[config.mk]
export PLATFORM = asap7
export DESIGN_NAME = parking_event_decoder
export DESIGN_NICKNAME = d
export VERILOG_FILES = /design/src/rtl/parking_event_decoder.sv
export SDC_FILE = /design/constraint.sdc
export NUM_CORES = 1
export LEC_CHECK = 0
export BUFFER_PORTS_ARGS = -buffer_cell BUFx2_ASAP7_75t_R
export CORE_ASPECT_RATIO = 1.25
export CORE_MARGIN = 1.5
export CORE_UTILIZATION = 57
export CORNER = BC
export DETAILED_ROUTE_END_ITERATION = 8
export PLACE_DENSITY = 0.79
export SYNTH_ARGS = -nofsm -noshare
export SYNTH_HDL_FRONTEND = slang
export SYNTH_SLANG_ARGS = --single-unit
[constraint.sdc]
# times in ps, capacitances in fF
create_clock -name clk -period 299 [get_ports clk]
set_input_delay 14.95 -clock clk [delete_from_list [all_inputs] [get_ports clk]]
set_output_delay 14.95 -clock clk [all_outputs]
set_load 3 [all_outputs]
[src/rtl/parking_event_decoder.sv]
// rtl/parking_event_decoder.sv - beam-order direction decoder with saturating lot occupancy count.
// Optional OCUPACION_CARGA_EN adds a direct occupancy load port (carga/valor_carga).
module parking_event_decoder #(
    parameter int CAPACIDAD = 16,
    parameter int CNT_W     = 5,
    parameter int TIMEOUT   = 2000
) (
    input  logic             clk,
    input  logic             rst_n,
    input  logic             sensor_a,
    input  logic             sensor_b,
`ifdef OCUPACION_CARGA_EN
    input  logic             carga,
    input  logic [CNT_W-1:0] valor_carga,
`endif
    output logic             entrada,
    output logic             salida,
    output logic             error,
    output logic [CNT_W-1:0] ocupacion,
    output logic             lleno,
    output logic             vacio
);

    localparam int               TMR_W = (TIMEOUT > 2) ? $clog2(TIMEOUT) : 1;
    localparam logic [TMR_W-1:0] TMR_LAST = TMR_W'(TIMEOUT - 1);
    localparam logic [CNT_W-1:0] CAP = CNT_W'(CAPACIDAD);
    localparam logic [CNT_W-1:0] ONE = CNT_W'(1);

    localparam logic [1:0] S_NONE = 2'b00;
    localparam logic [1:0] S_B    = 2'b01;
    localparam logic [1:0] S_A    = 2'b10;
    localparam logic [1:0] S_AB   = 2'b11;

    typedef enum logic [2:0] {
        IDLE,
        IN_A,
        IN_AB,
        IN_B,
        OUT_B,
        OUT_AB,
        OUT_A,
        WAIT_CLR
    } state_t;

    state_t           state;
    logic [TMR_W-1:0] tmr;
    logic [1:0]       sens;
    logic             active;
    logic             stay;

    // Sensor pattern that keeps each sequence state where it is.
    function automatic logic [1:0] hold_code(input state_t st);
        case (st)
            IN_A, OUT_A:   return S_A;
            IN_AB, OUT_AB: return S_AB;
            IN_B, OUT_B:   return S_B;
            default:       return S_NONE;
        endcase
    endfunction

    assign sens   = {sensor_a, sensor_b};
    assign active = (state != IDLE) && (state != WAIT_CLR);
    assign stay   = active && (sens == hold_code(state));
    assign lleno  = (ocupacion == CAP);
    assign vacio  = (ocupacion == '0);

    always_ff @(posedge clk or negedge rst_n) begin
        if (!rst_n) begin
            state     <= IDLE;
            tmr       <= '0;
            ocupacion <= '0;
            entrada   <= 1'b0;
            salida    <= 1'b0;
            error     <= 1'b0;
        end else begin
            entrada <= 1'b0;
            salida  <= 1'b0;
            error   <= 1'b0;

            if (stay) begin
                // A vehicle parked in a beam (or a stuck sensor) must not wedge the decoder.
                if (tmr == TMR_LAST) begin
                    error <= 1'b1;
                    state <= WAIT_CLR;
                    tmr   <= '0;
                end else begin
                    tmr <= tmr + 1'b1;
                end
            end else begin
                tmr <= '0;
                case (state)
                    IDLE: begin
                        case (sens)
                            S_A:  state <= IN_A;
                            S_B:  state <= OUT_B;
                            S_AB: begin
                                error <= 1'b1;
                                state <= WAIT_CLR;
                            end
                            default: state <= IDLE;
                        endcase
                    end
                    IN_A: begin
                        case (sens)
                            S_AB:   state <= IN_AB;
                            S_NONE: state <= IDLE;
                            default: begin
                                error <= 1'b1;
                                state <= WAIT_CLR;
                            end
                        endcase
                    end
                    IN_AB: begin
                        case (sens)
                            S_B: state <= IN_B;
                            S_A: state <= IN_A;
                            default: begin
                                error <= 1'b1;
                                state <= IDLE;
                            end
                        endcase
                    end
                    IN_B: begin
                        case (sens)
                            S_NONE: begin
                                state <= IDLE;
                                if (ocupacion == CAP) begin
                                    error <= 1'b1;
                                end else begin
                                    entrada   <= 1'b1;
                                    ocupacion <= ocupacion + ONE;
                                end
                            end
                            S_AB: state <= IN_AB;
                            default: begin
                                error <= 1'b1;
                                state <= WAIT_CLR;
                            end
                        endcase
                    end
                    OUT_B: begin
                        case (sens)
                            S_AB:   state <= OUT_AB;
                            S_NONE: state <= IDLE;
                            default: begin
                                error <= 1'b1;
                                state <= WAIT_CLR;
                            end
                        endcase
                    end
                    OUT_AB: begin
                        case (sens)
                            S_A: state <= OUT_A;
                            S_B: state <= OUT_B;
                            default: begin
                                error <= 1'b1;
                                state <= IDLE;
                            end
                        endcase
                    end
                    OUT_A: begin
                        case (sens)
                            S_NONE: begin
                                state <= IDLE;
                                if (ocupacion == '0) begin
                                    error <= 1'b1;
                                end else begin
                                    salida    <= 1'b1;
                                    ocupacion <= ocupacion - ONE;
                                end
                            end
                            S_AB: state <= OUT_AB;
                            default: begin
                                error <= 1'b1;
                                state <= WAIT_CLR;
                            end
                        endcase
                    end
                    WAIT_CLR: begin
                        if (sens == S_NONE) begin
                            state <= IDLE;
                        end
                    end
                    default: state <= IDLE;
                endcase
            end

`ifdef OCUPACION_CARGA_EN
            // Placed last so a load overrides any count decoded on the same edge.
            if (carga) begin
                ocupacion <= (valor_carga > CAP) ? CAP : valor_carga;
            end
`endif
        end
    end

endmodule
==> run_results.csv, run 1 <==
group,metric,value,unit
placement,dp_worst_setup_slack,73.5,ps
sta,tightest_slew,75.5,ps
setup_path,crit_chain,"OR3x2 > INVx5 > FAx1 > OR4x1 > INVx1 > OA21x2 > XNOR2x2",
setup_path,end_kind,"register",
final_layout,final_cells,229,
grt,grt_pass1_vias,1296,
final_layout,area_delta_synth_final,15.4,%
floorplanning,dieArea,80.9,µm²
clocking,insertion_delay,35,ps
setup_path,slowest_delay,73,ps
final_layout,drive_above_1_share,35.4,%
run,cap_violations,0,
run_status,status,"completed",
synth,ys_seq_elements,22,
final_layout,n_antenna_cell,0,
placement,dp.cells,223,
route,avgViaCountPerCell,5.87,
setup_path,worst-path-buf-inv,2,
sta,finalHoldViolations,0,
route,wirelength,313,µm
setup_path,cpMaxStageDelayCell,"DFFASRHQNx1",
power,finalPower,0.000471,W
clocking,clkTransAtPathRegs,28,ps
grt,grt_overflow_total,0,
route,drtIter0Drc,23,
setup_path,cp_data_required_time,322,ps
power,powerDensity,20000,nW/µm²
sta,setup_ws,67.4,ps
route,vias,1345,
worst_hold_path,hold_class,"in2async",
synth,syn_inst,146,
grt,grt_use_total,5.15,%
setup_path,cp-start-kind,"register",
clocking,cts_setup_buffers,0,
route,wl_per_cell,1.37,µm
sta,grt_setup_unrepaired,"no",
synth,synthDistinctLibCells,33,
synth,yosysWarnings,1,
sta,finalMaxSlewViolations,0,
grt,grt_pass1_wl,548,µm
setup_path,cpLargestDelayFamily,"flip-flops",
sta,setup_tns,0,ps
sta,slew_headroom,76.4,%
clocking,cts-buffers-inserted,3,
route,drc,0,
sta,setup_viol,0,
power,leakagePower,12.1,nW
floorplanning,rows,24,
clocking,cts_sinks,22,
setup_path,worst_ep_arrival_time,255,ps
final_layout,finalNetCount,187,
clocking,cts_tree,"done",
sta,worst_hold_slack,5.50,ps
floorplanning,core,34.3,µm²
sta,skew,3.24,ps
floorplanning,initial_core_util,59.4,%
placement,io_buffers,13,
synth,syn_area,20.4,µm²
setup_path,crit_type,"reg2reg",
grt,grt_start_max_net_pins,23,
floorplanning,die_x,8.35,µm
placement,gp_congestion,0.521,
power,vdd_drop_max,0.00632,V
floorplanning,io_pins,14,
sta,final.period_utilization,77.5,%
route,first_pass_iters,2,
clocking,cts_buffer_depth,2,
placement,post-dp-hpwl,252,µm
clocking,cts.repair.resized,0,
floorplanning,die_h,9.69,µm
sta,max_freq,4320,MHz
setup_path,path_max_fanout,12,
sta,period_needed,232,ps
clocking,cts-root-buf,"BUFx2",
clocking,htree_levels,1,
synth,avgSynthCellArea,0.140,µm²
route,ant_nets,0,
synth,yosysSeqAreaShare,40.9,%
[area by class of cell]
cell class              count  area (µm²)
clock buffers               3       0.219
clock inverters             1      0.0729
fillers                   189        10.8
inverters                  21       0.977
multi-input cells          96        10.4
flip-flops and latches     22        8.34
well taps                  48        1.40
tie cells                  22       0.962
repair buffers             16        1.18
[kinds of logic (layout without fill, tap and decap cells)]
| kind of cell | after synthesis | in the layout | synth area share, % |
|---|---|---|---|
| buffers and inverters | 27 | 41 | 8.01 |
| flip-flops | 22 | 22 | 40.9 |
| other | 1 | 22 | 0.215 |
| XOR/XNOR | 11 | 11 | 8.66 |
| adder cells (fa/ha/maj) | 1 | 1 | 1.00 |
| AND/OR/NAND/NOR | 58 | 58 | 27.3 |
| AO/OA/AOI/OAI | 26 | 26 | 13.9 |
[power by group]
group          leakage [nW]  total [W]  internal, W  switching (W)
sequential             2.39   0.000168     0.000124      0.0000433
clock                 0.179  0.0000503    0.0000156      0.0000347
combinational          9.53   0.000253     0.000129       0.000123
total                  12.1   0.000471     0.000269       0.000201
[placed cells by master, fill, tap and decap left out, types with 2 or more instances in the layout]
cell / netlist / final
OA21x2: 9 / 9
NAND2x1: 8 / 8
AND3x1: 11 / 11
AND2x4: 2 / 2
OR4x1: 2 / 2
TIEHIx1: 1 / 22
OR3x2: 3 / 3
XOR2x2: 5 / 5
AND2x2: 8 / 8
DFFASRHQNx1: 22 / 22
AO21x1: 5 / 5
INVx1: 20 / 20
XNOR2x2: 6 / 6
OAI21x1: 3 / 3
AND3x2: 2 / 2
AND4x1: 3 / 3
OR2x2: 2 / 2
NOR2x1: 6 / 6
OA211x2: 3 / 3
BUFx2: 3 / 18
OR3x1: 7 / 7
AOI21x1: 2 / 2
[flip-flops by register name, indices dropped and copies added (netlist names)]
| name | count |
|---|---|
| tmr | 11 |
| ocupacion | 5 |
| error | 1 |
| salida | 1 |
| state | 3 |
| entrada | 1 |
[per-stage QoR]
stage / util [%] / instance area, µm²
floorplan: - / 21.3
global placement: 67.3 / 23.1
detailed placement: 67.3 / 23.1
CTS: 68.6 / 23.5
global route: 68.6 / 23.5
finish: 68.6 / 23.5
[final timing paths]
path,from,to,slack [ps],depth (start not counted)
min reg2reg,tmr[8],tmr[8],50,2
max in group asynchronous,rst_n,tmr[5],273,3
max reg2reg,state[2],ocupacion[4],67,7
min,rst_n,tmr[2],5,3
max,state[2],ocupacion[4],67,7
min in group clk,sensor_b,state[0],10,2
[cell usage after synthesis]
master,instances,area (µm²)
AND2x2,8,0.700
AND2x4,2,0.292
AND3x1,11,0.962
AND3x2,2,0.204
AND4x1,3,0.306
AO21x1,5,0.437
AO221x1,1,0.146
AO32x1,1,0.117
AOI21x1,2,0.233
AOI22x1,1,0.146
BUFx2,3,0.219
BUFx6f,3,0.437
DFFASRHQNx1,22,8.34
FAx1,1,0.204
INVx1,20,0.875
INVx5,1,0.102
NAND2x1,8,0.700
NOR2x1,6,0.525
NOR3x1,1,0.160
OA211x2,3,0.350
OA21x2,9,0.919
OA22x2,1,0.146
OAI21x1,3,0.350
OR2x2,2,0.175
OR2x4,1,0.117
OR2x6,1,0.175
OR3x1,7,0.612
OR3x2,3,0.306
OR4x1,2,0.204
OR5x1,1,0.117
TIEHIx1,1,0.0437
XNOR2x2,6,0.962
XOR2x2,5,0.802
[worst min-delay path: stages]
cell	delay [ps]
BUFx2	10
BUFx2	11
BUFx2	33
[metal layers]
metal	vias up	part of all wire, %	global-route usage, %	wire length, µm
M6	0	0	0	0
M7	-	0	0	0
M4	8	7.7	1.28	24
M3	65	54	11.0	169
M2	745	36	10.9	113
M1	527	-	-	-
M5	0	1.6	1.63	5
[repair_timing]
| item | 4_1_cts | 5_1_grt |
|---|---|---|
| endpoints found under the hold margin | 22 | 0 |
| setup endpoints to repair | 0 | 0 |
| hold buffers | 2 | 0 |
Power figures use the tool's default switching activity.
==> run 2, diff against run 1 <==
- CORE_UTILIZATION: 57 -> 53
- PLACE_DENSITY: 0.79 -> 0.77
- clock period: 299 -> 205 ps (I/O delays scaled with it)
==> run 2 against run 1 <==
Core utilization decreased by 1.1 points. Largest cell class unchanged. Final cell count grew 7.9%. Highest routed layer unchanged. Worst setup slack lost 66 ps.
==> run_results.csv, run 2 (synthesis results as in run 1) <==
group,metric,value,unit
floorplanning,die_h,9.93,µm
power,vdd_drop_max,0.00955,V
setup_path,r2r_slack,2,ps
run_status,status,"completed",
route,ant_nets,0,
sta,finalHoldViolations,0,
sta,setup_tns,0,ps
final_layout,final_cells,247,
sta,worst_hold_slack,3.27,ps
sta,slew_headroom,78.4,%
final_layout,drive_above_1_share,40.6,%
final_layout,final_cell_mix,"22 x DFFASRHQNx1, 22 x TIEHIx1, 20 x INVx1",
placement,dp.cells,236,
route,avgViaCountPerCell,5.72,
sta,setup_viol,0,
final_layout,ff_latch_area,8.34,µm²
clocking,cts_buffer_depth,2,
placement,post-dp-hpwl,257,µm
final_layout,largestRegisters,"tmr: 11 flops, ocupacion: 5 flops, state: 3 flops",
power,leakagePower,13.8,nW
grt,grt_overflow_total,0,
final_layout,fin_area,25.1,µm²
run,cap_violations,0,
floorplanning,dieArea,84.9,µm²
sta,tightest_slew,69.3,ps
clocking,clkTransAtPathRegs,28,ps
setup_path,end_kind,"register",
grt,grt_pass1_vias,1313,
route,drtIter0Drc,20,
clocking,cts-buffers-inserted,3,
floorplanning,io_pins,14,
setup_path,worst_ep_arrival_time,226,ps
clocking,htree_levels,1,
floorplanning,die_x,8.55,µm
worst_hold_path,hold_class,"in2async",
final_layout,largest_reg_flops,11,
clocking,insertion_delay,35,ps
route,vias,1412,
clocking,cts-root-buf,"BUFx2",
grt,grt_pass1_wl,560,µm
route,first_pass_iters,2,
sta,period_needed,203,ps
placement,place_area,24.1,µm²
sta,skew,3.08,ps
setup_path,path_max_fanout,6,
route,wl_per_cell,1.36,µm
route,drc,0,
final_layout,finalNetCount,203,
final_layout,final_util,67.5,%
clocking,cts_tree,"done",
placement,gp_congestion,0.509,
floorplanning,core,37.2,µm²
final_layout,multi_input_area,10.4,µm²
route,dr_wl_m3,179,µm
sta,finalMaxSlewViolations,0,
route,wl_m2,122,µm
sta,grt_setup_unrepaired,"yes",
grt,grt_start_max_net_pins,23,
setup_path,cp_data_required_time,228,ps
power,powerDensity,30500,nW/µm²
floorplanning,initial_core_util,54.8,%
final_layout,n_antenna_cell,0,
placement,io_buffers,13,
floorplanning,rows,25,
grt,grt_use_total,5.06,%
final_layout,fillers,203,
sta,max_freq,4920,MHz
sta,final.period_utilization,99.2,%
setup_path,crit_type,"reg2reg",
final_layout,regMostFlops,"tmr",
final_layout,area_delta_synth_final,23.2,%
route,wirelength,337,µm
setup_path,cp-start-kind,"register",
clocking,cts_sinks,22,
route,route.m4.wl,23,µm
-- run 2: changes by cell type in the layout (fill, tap and decap cells not counted) --
cell,before,now
INVx3,1,0
BUFx8,0,1
BUFx4f,0,1
BUFx3,1,16
-- run 2: worst paths after layout --
kind / start / to / cells after the start
max in group asynchronous: rst_n / tmr[4] / 3
hold / removal: rst_n / tmr[0] / 3
setup / recovery: tmr[0] / tmr[10] / 6
setup reg to reg: tmr[0] / tmr[10] / 6
min in group clk: sensor_a / state[0] / 2
hold reg to reg: tmr[8] / tmr[8] / 2
-- run 2: report_power, final --
part | switching [W] | leakage (nW) | internal (W)
clock | 0.0000491 | 0.283 | 0.0000419
sequential | 0.0000330 | 2.39 | 0.000181
combinational | 0.000224 | 11.2 | 0.000236
-- run 2: cell type report --
cell class / instances / share of cell area, %
multi-input cells: 96 / 41.3
clock buffers: 4 / 1.57
repair buffers: 32 / 10.4
tie cells: 22 / 3.83
well taps: 50 / 5.81
inverters: 21 / 3.89
flip-flops and latches: 22 / 33.2
-- run 2: per-stage QoR --
stage,setup slack [ps],total power (W)
5_1_grt,-3.34,0.000792
3_3_place_gp,6.20,0.000649
4_1_cts,0.686,0.000746
6_report,1.55,0.000765
3_5_place_dp,4.30,0.000657
2_1_floorplan,-2.60,0.000587
-- run 2: worst max-delay path, stage by stage, from the launching register on --
cell and delay, ps:
DFFASRHQNx1 47, OR3x2 30, OR2x6 20, OR3x2 29, OR3x1 26, XOR2x2 26
AND2x4 13
-- run 2: timing repair --
| action | CTS | global route |
|---|---|---|
| setup buffers | 0 | 5 |
| setup endpoints to repair | 0 | 5 |
| resized for setup | 0 | 1 |
| endpoints found under the hold margin | 22 | 0 |
| hold buffers | 2 | 0 |
-- run 2: metal layers --
layer,GRT usage [%],vias up,share of wire (%)
M7,0,-,0
M4,1.11,10,6.8
M3,10.2,70,53
M1,-,559,-
M2,11.5,773,36
M5,1.83,0,3.3
M6,0,0,0
==> run 3, diff against run 2 <==
- REMOVE_ABC_BUFFERS: not set -> 1
==> run 3 against run 2 <==
Largest power group unchanged. Power shrank 2.9%. Critical endpoint unchanged. Worst hold slack gained 0.56 ps. Maximum frequency grew 0.16%. Global-route usage grew 0.057 points. Highest routed layer unchanged. Wire length grew 0.89%. Core utilization grew 0.078 points. Register-to-register slack is essentially flat.
==> run_results.csv, run 3 (synthesis results as in run 1) <==
group,metric,value,unit
clocking,clkTransAtPathRegs,25,ps
final_layout,area_delta_synth_final,23.3,%
power,p_seq_share,28.7,%
power,switchingPower,0.000302,W
sta,final.period_utilization,99.1,%
sta,max_freq,4920,MHz
grt,grt_use_total,5.12,%
power,clock_power_share,8.8,%
floorplanning,die_x,8.55,µm
worst_hold_path,hold_class,"in2async",
sta,tightest_slew,76.8,ps
clocking,cts_buffer_depth,2,
grt,grt_pass1_vias,1330,
final_layout,final_util,67.6,%
sta,setup_ws,1.87,ps
setup_path,crit_type,"reg2reg",
setup_path,worst_ep_arrival_time,226,ps
final_layout,n_antenna_cell,0,
floorplanning,initial_core_util,54.8,%
clocking,cts_sinks,22,
clocking,cts-root-buf,"BUFx2",
sta,setup_viol,0,
final_layout,regMostFlops,"tmr",
setup_path,slowest_delay,46,ps
floorplanning,core,37.2,µm²
clocking,cts-buffers-inserted,3,
setup_path,cpMaxStageDelayCell,"DFFASRHQNx1",
setup_path,crit_chain,"OR3x2 > OR2x6 > OR3x2 > OR3x1 > XOR2x2 > AND2x4",
route,drtIter0Drc,8,
placement,dp.cells,236,
power,leakagePower,14.1,nW
clocking,insertion_delay,34,ps
final_layout,ff_latch_area,8.34,µm²
setup_path,cp_data_required_time,228,ps
final_layout,fillers,213,
setup_path,cp_common_cell,"OR3x2",
floorplanning,die_h,9.93,µm
setup_path,end_kind,"register",
floorplanning,io_pins,14,
final_layout,final_cells,248,
power,finalPower,0.000743,W
route,wl_per_cell,1.37,µm
route,ant_nets,0,
final_layout,multi_input_area,10.4,µm²
sta,period_needed,203,ps
final_layout,drive_above_1_share,40.9,%
sta,finalMaxSlewViolations,0,
final_layout,largestRegisters,"tmr: 11 flops, ocupacion: 5 flops, state: 3 flops",
sta,grt_setup_unrepaired,"yes",
route,first_pass_iters,2,
power,vdd_drop_max,0.00971,V
final_layout,finalNetCount,205,
placement,io_buffers,13,
clocking,cts.repair.resized,0,
sta,finalHoldViolations,0,
sta,slew_headroom,76.0,%
grt,grt_pass1_wl,569,µm
placement,dp_worst_setup_slack,1.03,ps
power,switching_share,40.6,%
sta,worst_hold_slack,3.82,ps
route,avgViaCountPerCell,5.78,
placement,gp_congestion,0.522,
placement,post-dp-hpwl,265,µm
clocking,htree_levels,1,
grt,grt_overflow_total,0,
power,powerDensity,29600,nW/µm²
route,wirelength,340,µm
power,pwr-share-comb,62.5,%
final_layout,final_cell_mix,"22 x DFFASRHQNx1, 22 x TIEHIx1, 20 x INVx1",
run,cap_violations,0,
floorplanning,rows,25,
setup_path,worst-path-buf-inv,0,
floorplanning,dieArea,84.9,µm²
setup_path,cpLargestDelayFamily,"simple AND/OR/NAND/NOR gates",
final_layout,largest_reg_flops,11,
route,vias,1433,
grt,grt_start_max_net_pins,23,
sta,skew,2.61,ps
setup_path,path_max_fanout,6,
setup_path,cp-start-kind,"register",
route,drc,0,
clocking,cts_tree,"done",
power,p_int,0.000442,W
run_status,status,"completed",
run 3: power by group through the flow:
stage | combinational, W | sequential [W] | clock (W)
CTS | 0.000454 | 0.000213 | 0.0000678
global placement | 0.000438 | 0.000216 | 0
detailed placement | 0.000444 | 0.000217 | 0
finish | 0.000464 | 0.000213 | 0.0000656
floorplan | 0.000298 | 0.000252 | 0
global route | 0.000484 | 0.000216 | 0.0000718
run 3: through the flow:
step	cell area [µm²]	setup TNS, ps
after global routing	25.1	-7.77
final	25.1	0
after floorplan	20.6	-55.4
after global placement	24.2	0
after detailed placement	24.2	0
after CTS	24.8	0
run 3: repair_timing:
action,CTS,global route
endpoints found under the setup margin,1,3
pin swaps,3,6
setup buffers,3,4
hold buffers,2,0
hold endpoints to repair,22,0
run 3: cell type report:
cell class | count | share of cell area (%)
Clock buffer | 3 | 0.870
Inverter | 21 | 3.89
Multi-Input combinational cell | 96 | 41.2
Sequential cell | 22 | 33.2
Tap cell | 50 | 5.80
Tie cell | 22 | 3.83
Timing Repair Buffer | 34 | 11.2
run 3: worst paths after layout:
kind	from	endpoint	slack [ps]	cells after the start
min	rst_n	ocupacion[3]	4	3
min reg2reg	tmr[8]	tmr[8]	50	2
min in group clk	sensor_b	state[0]	6	2
max in group asynchronous	rst_n	tmr[3]	183	3
max reg2reg	tmr[1]	tmr[10]	2	6
max	tmr[1]	tmr[10]	2	6
run 3: layer usage:
layer	global-route usage, %	vias to the layer above	routed length (µm)
M3	10.6	65	179
M1	-	562	-
M6	0	0	0
M7	0	-	0
M2	11.1	797	126
M4	1.76	9	28
M5	1.30	0	5
run 3: worst reg2reg max path, stage by stage (launching register included):
cell,delay (ps)
DFFASRHQNx1,46
OR3x2,30
OR2x6,20
OR3x2,30
OR3x1,26
XOR2x2,26
AND2x4,13
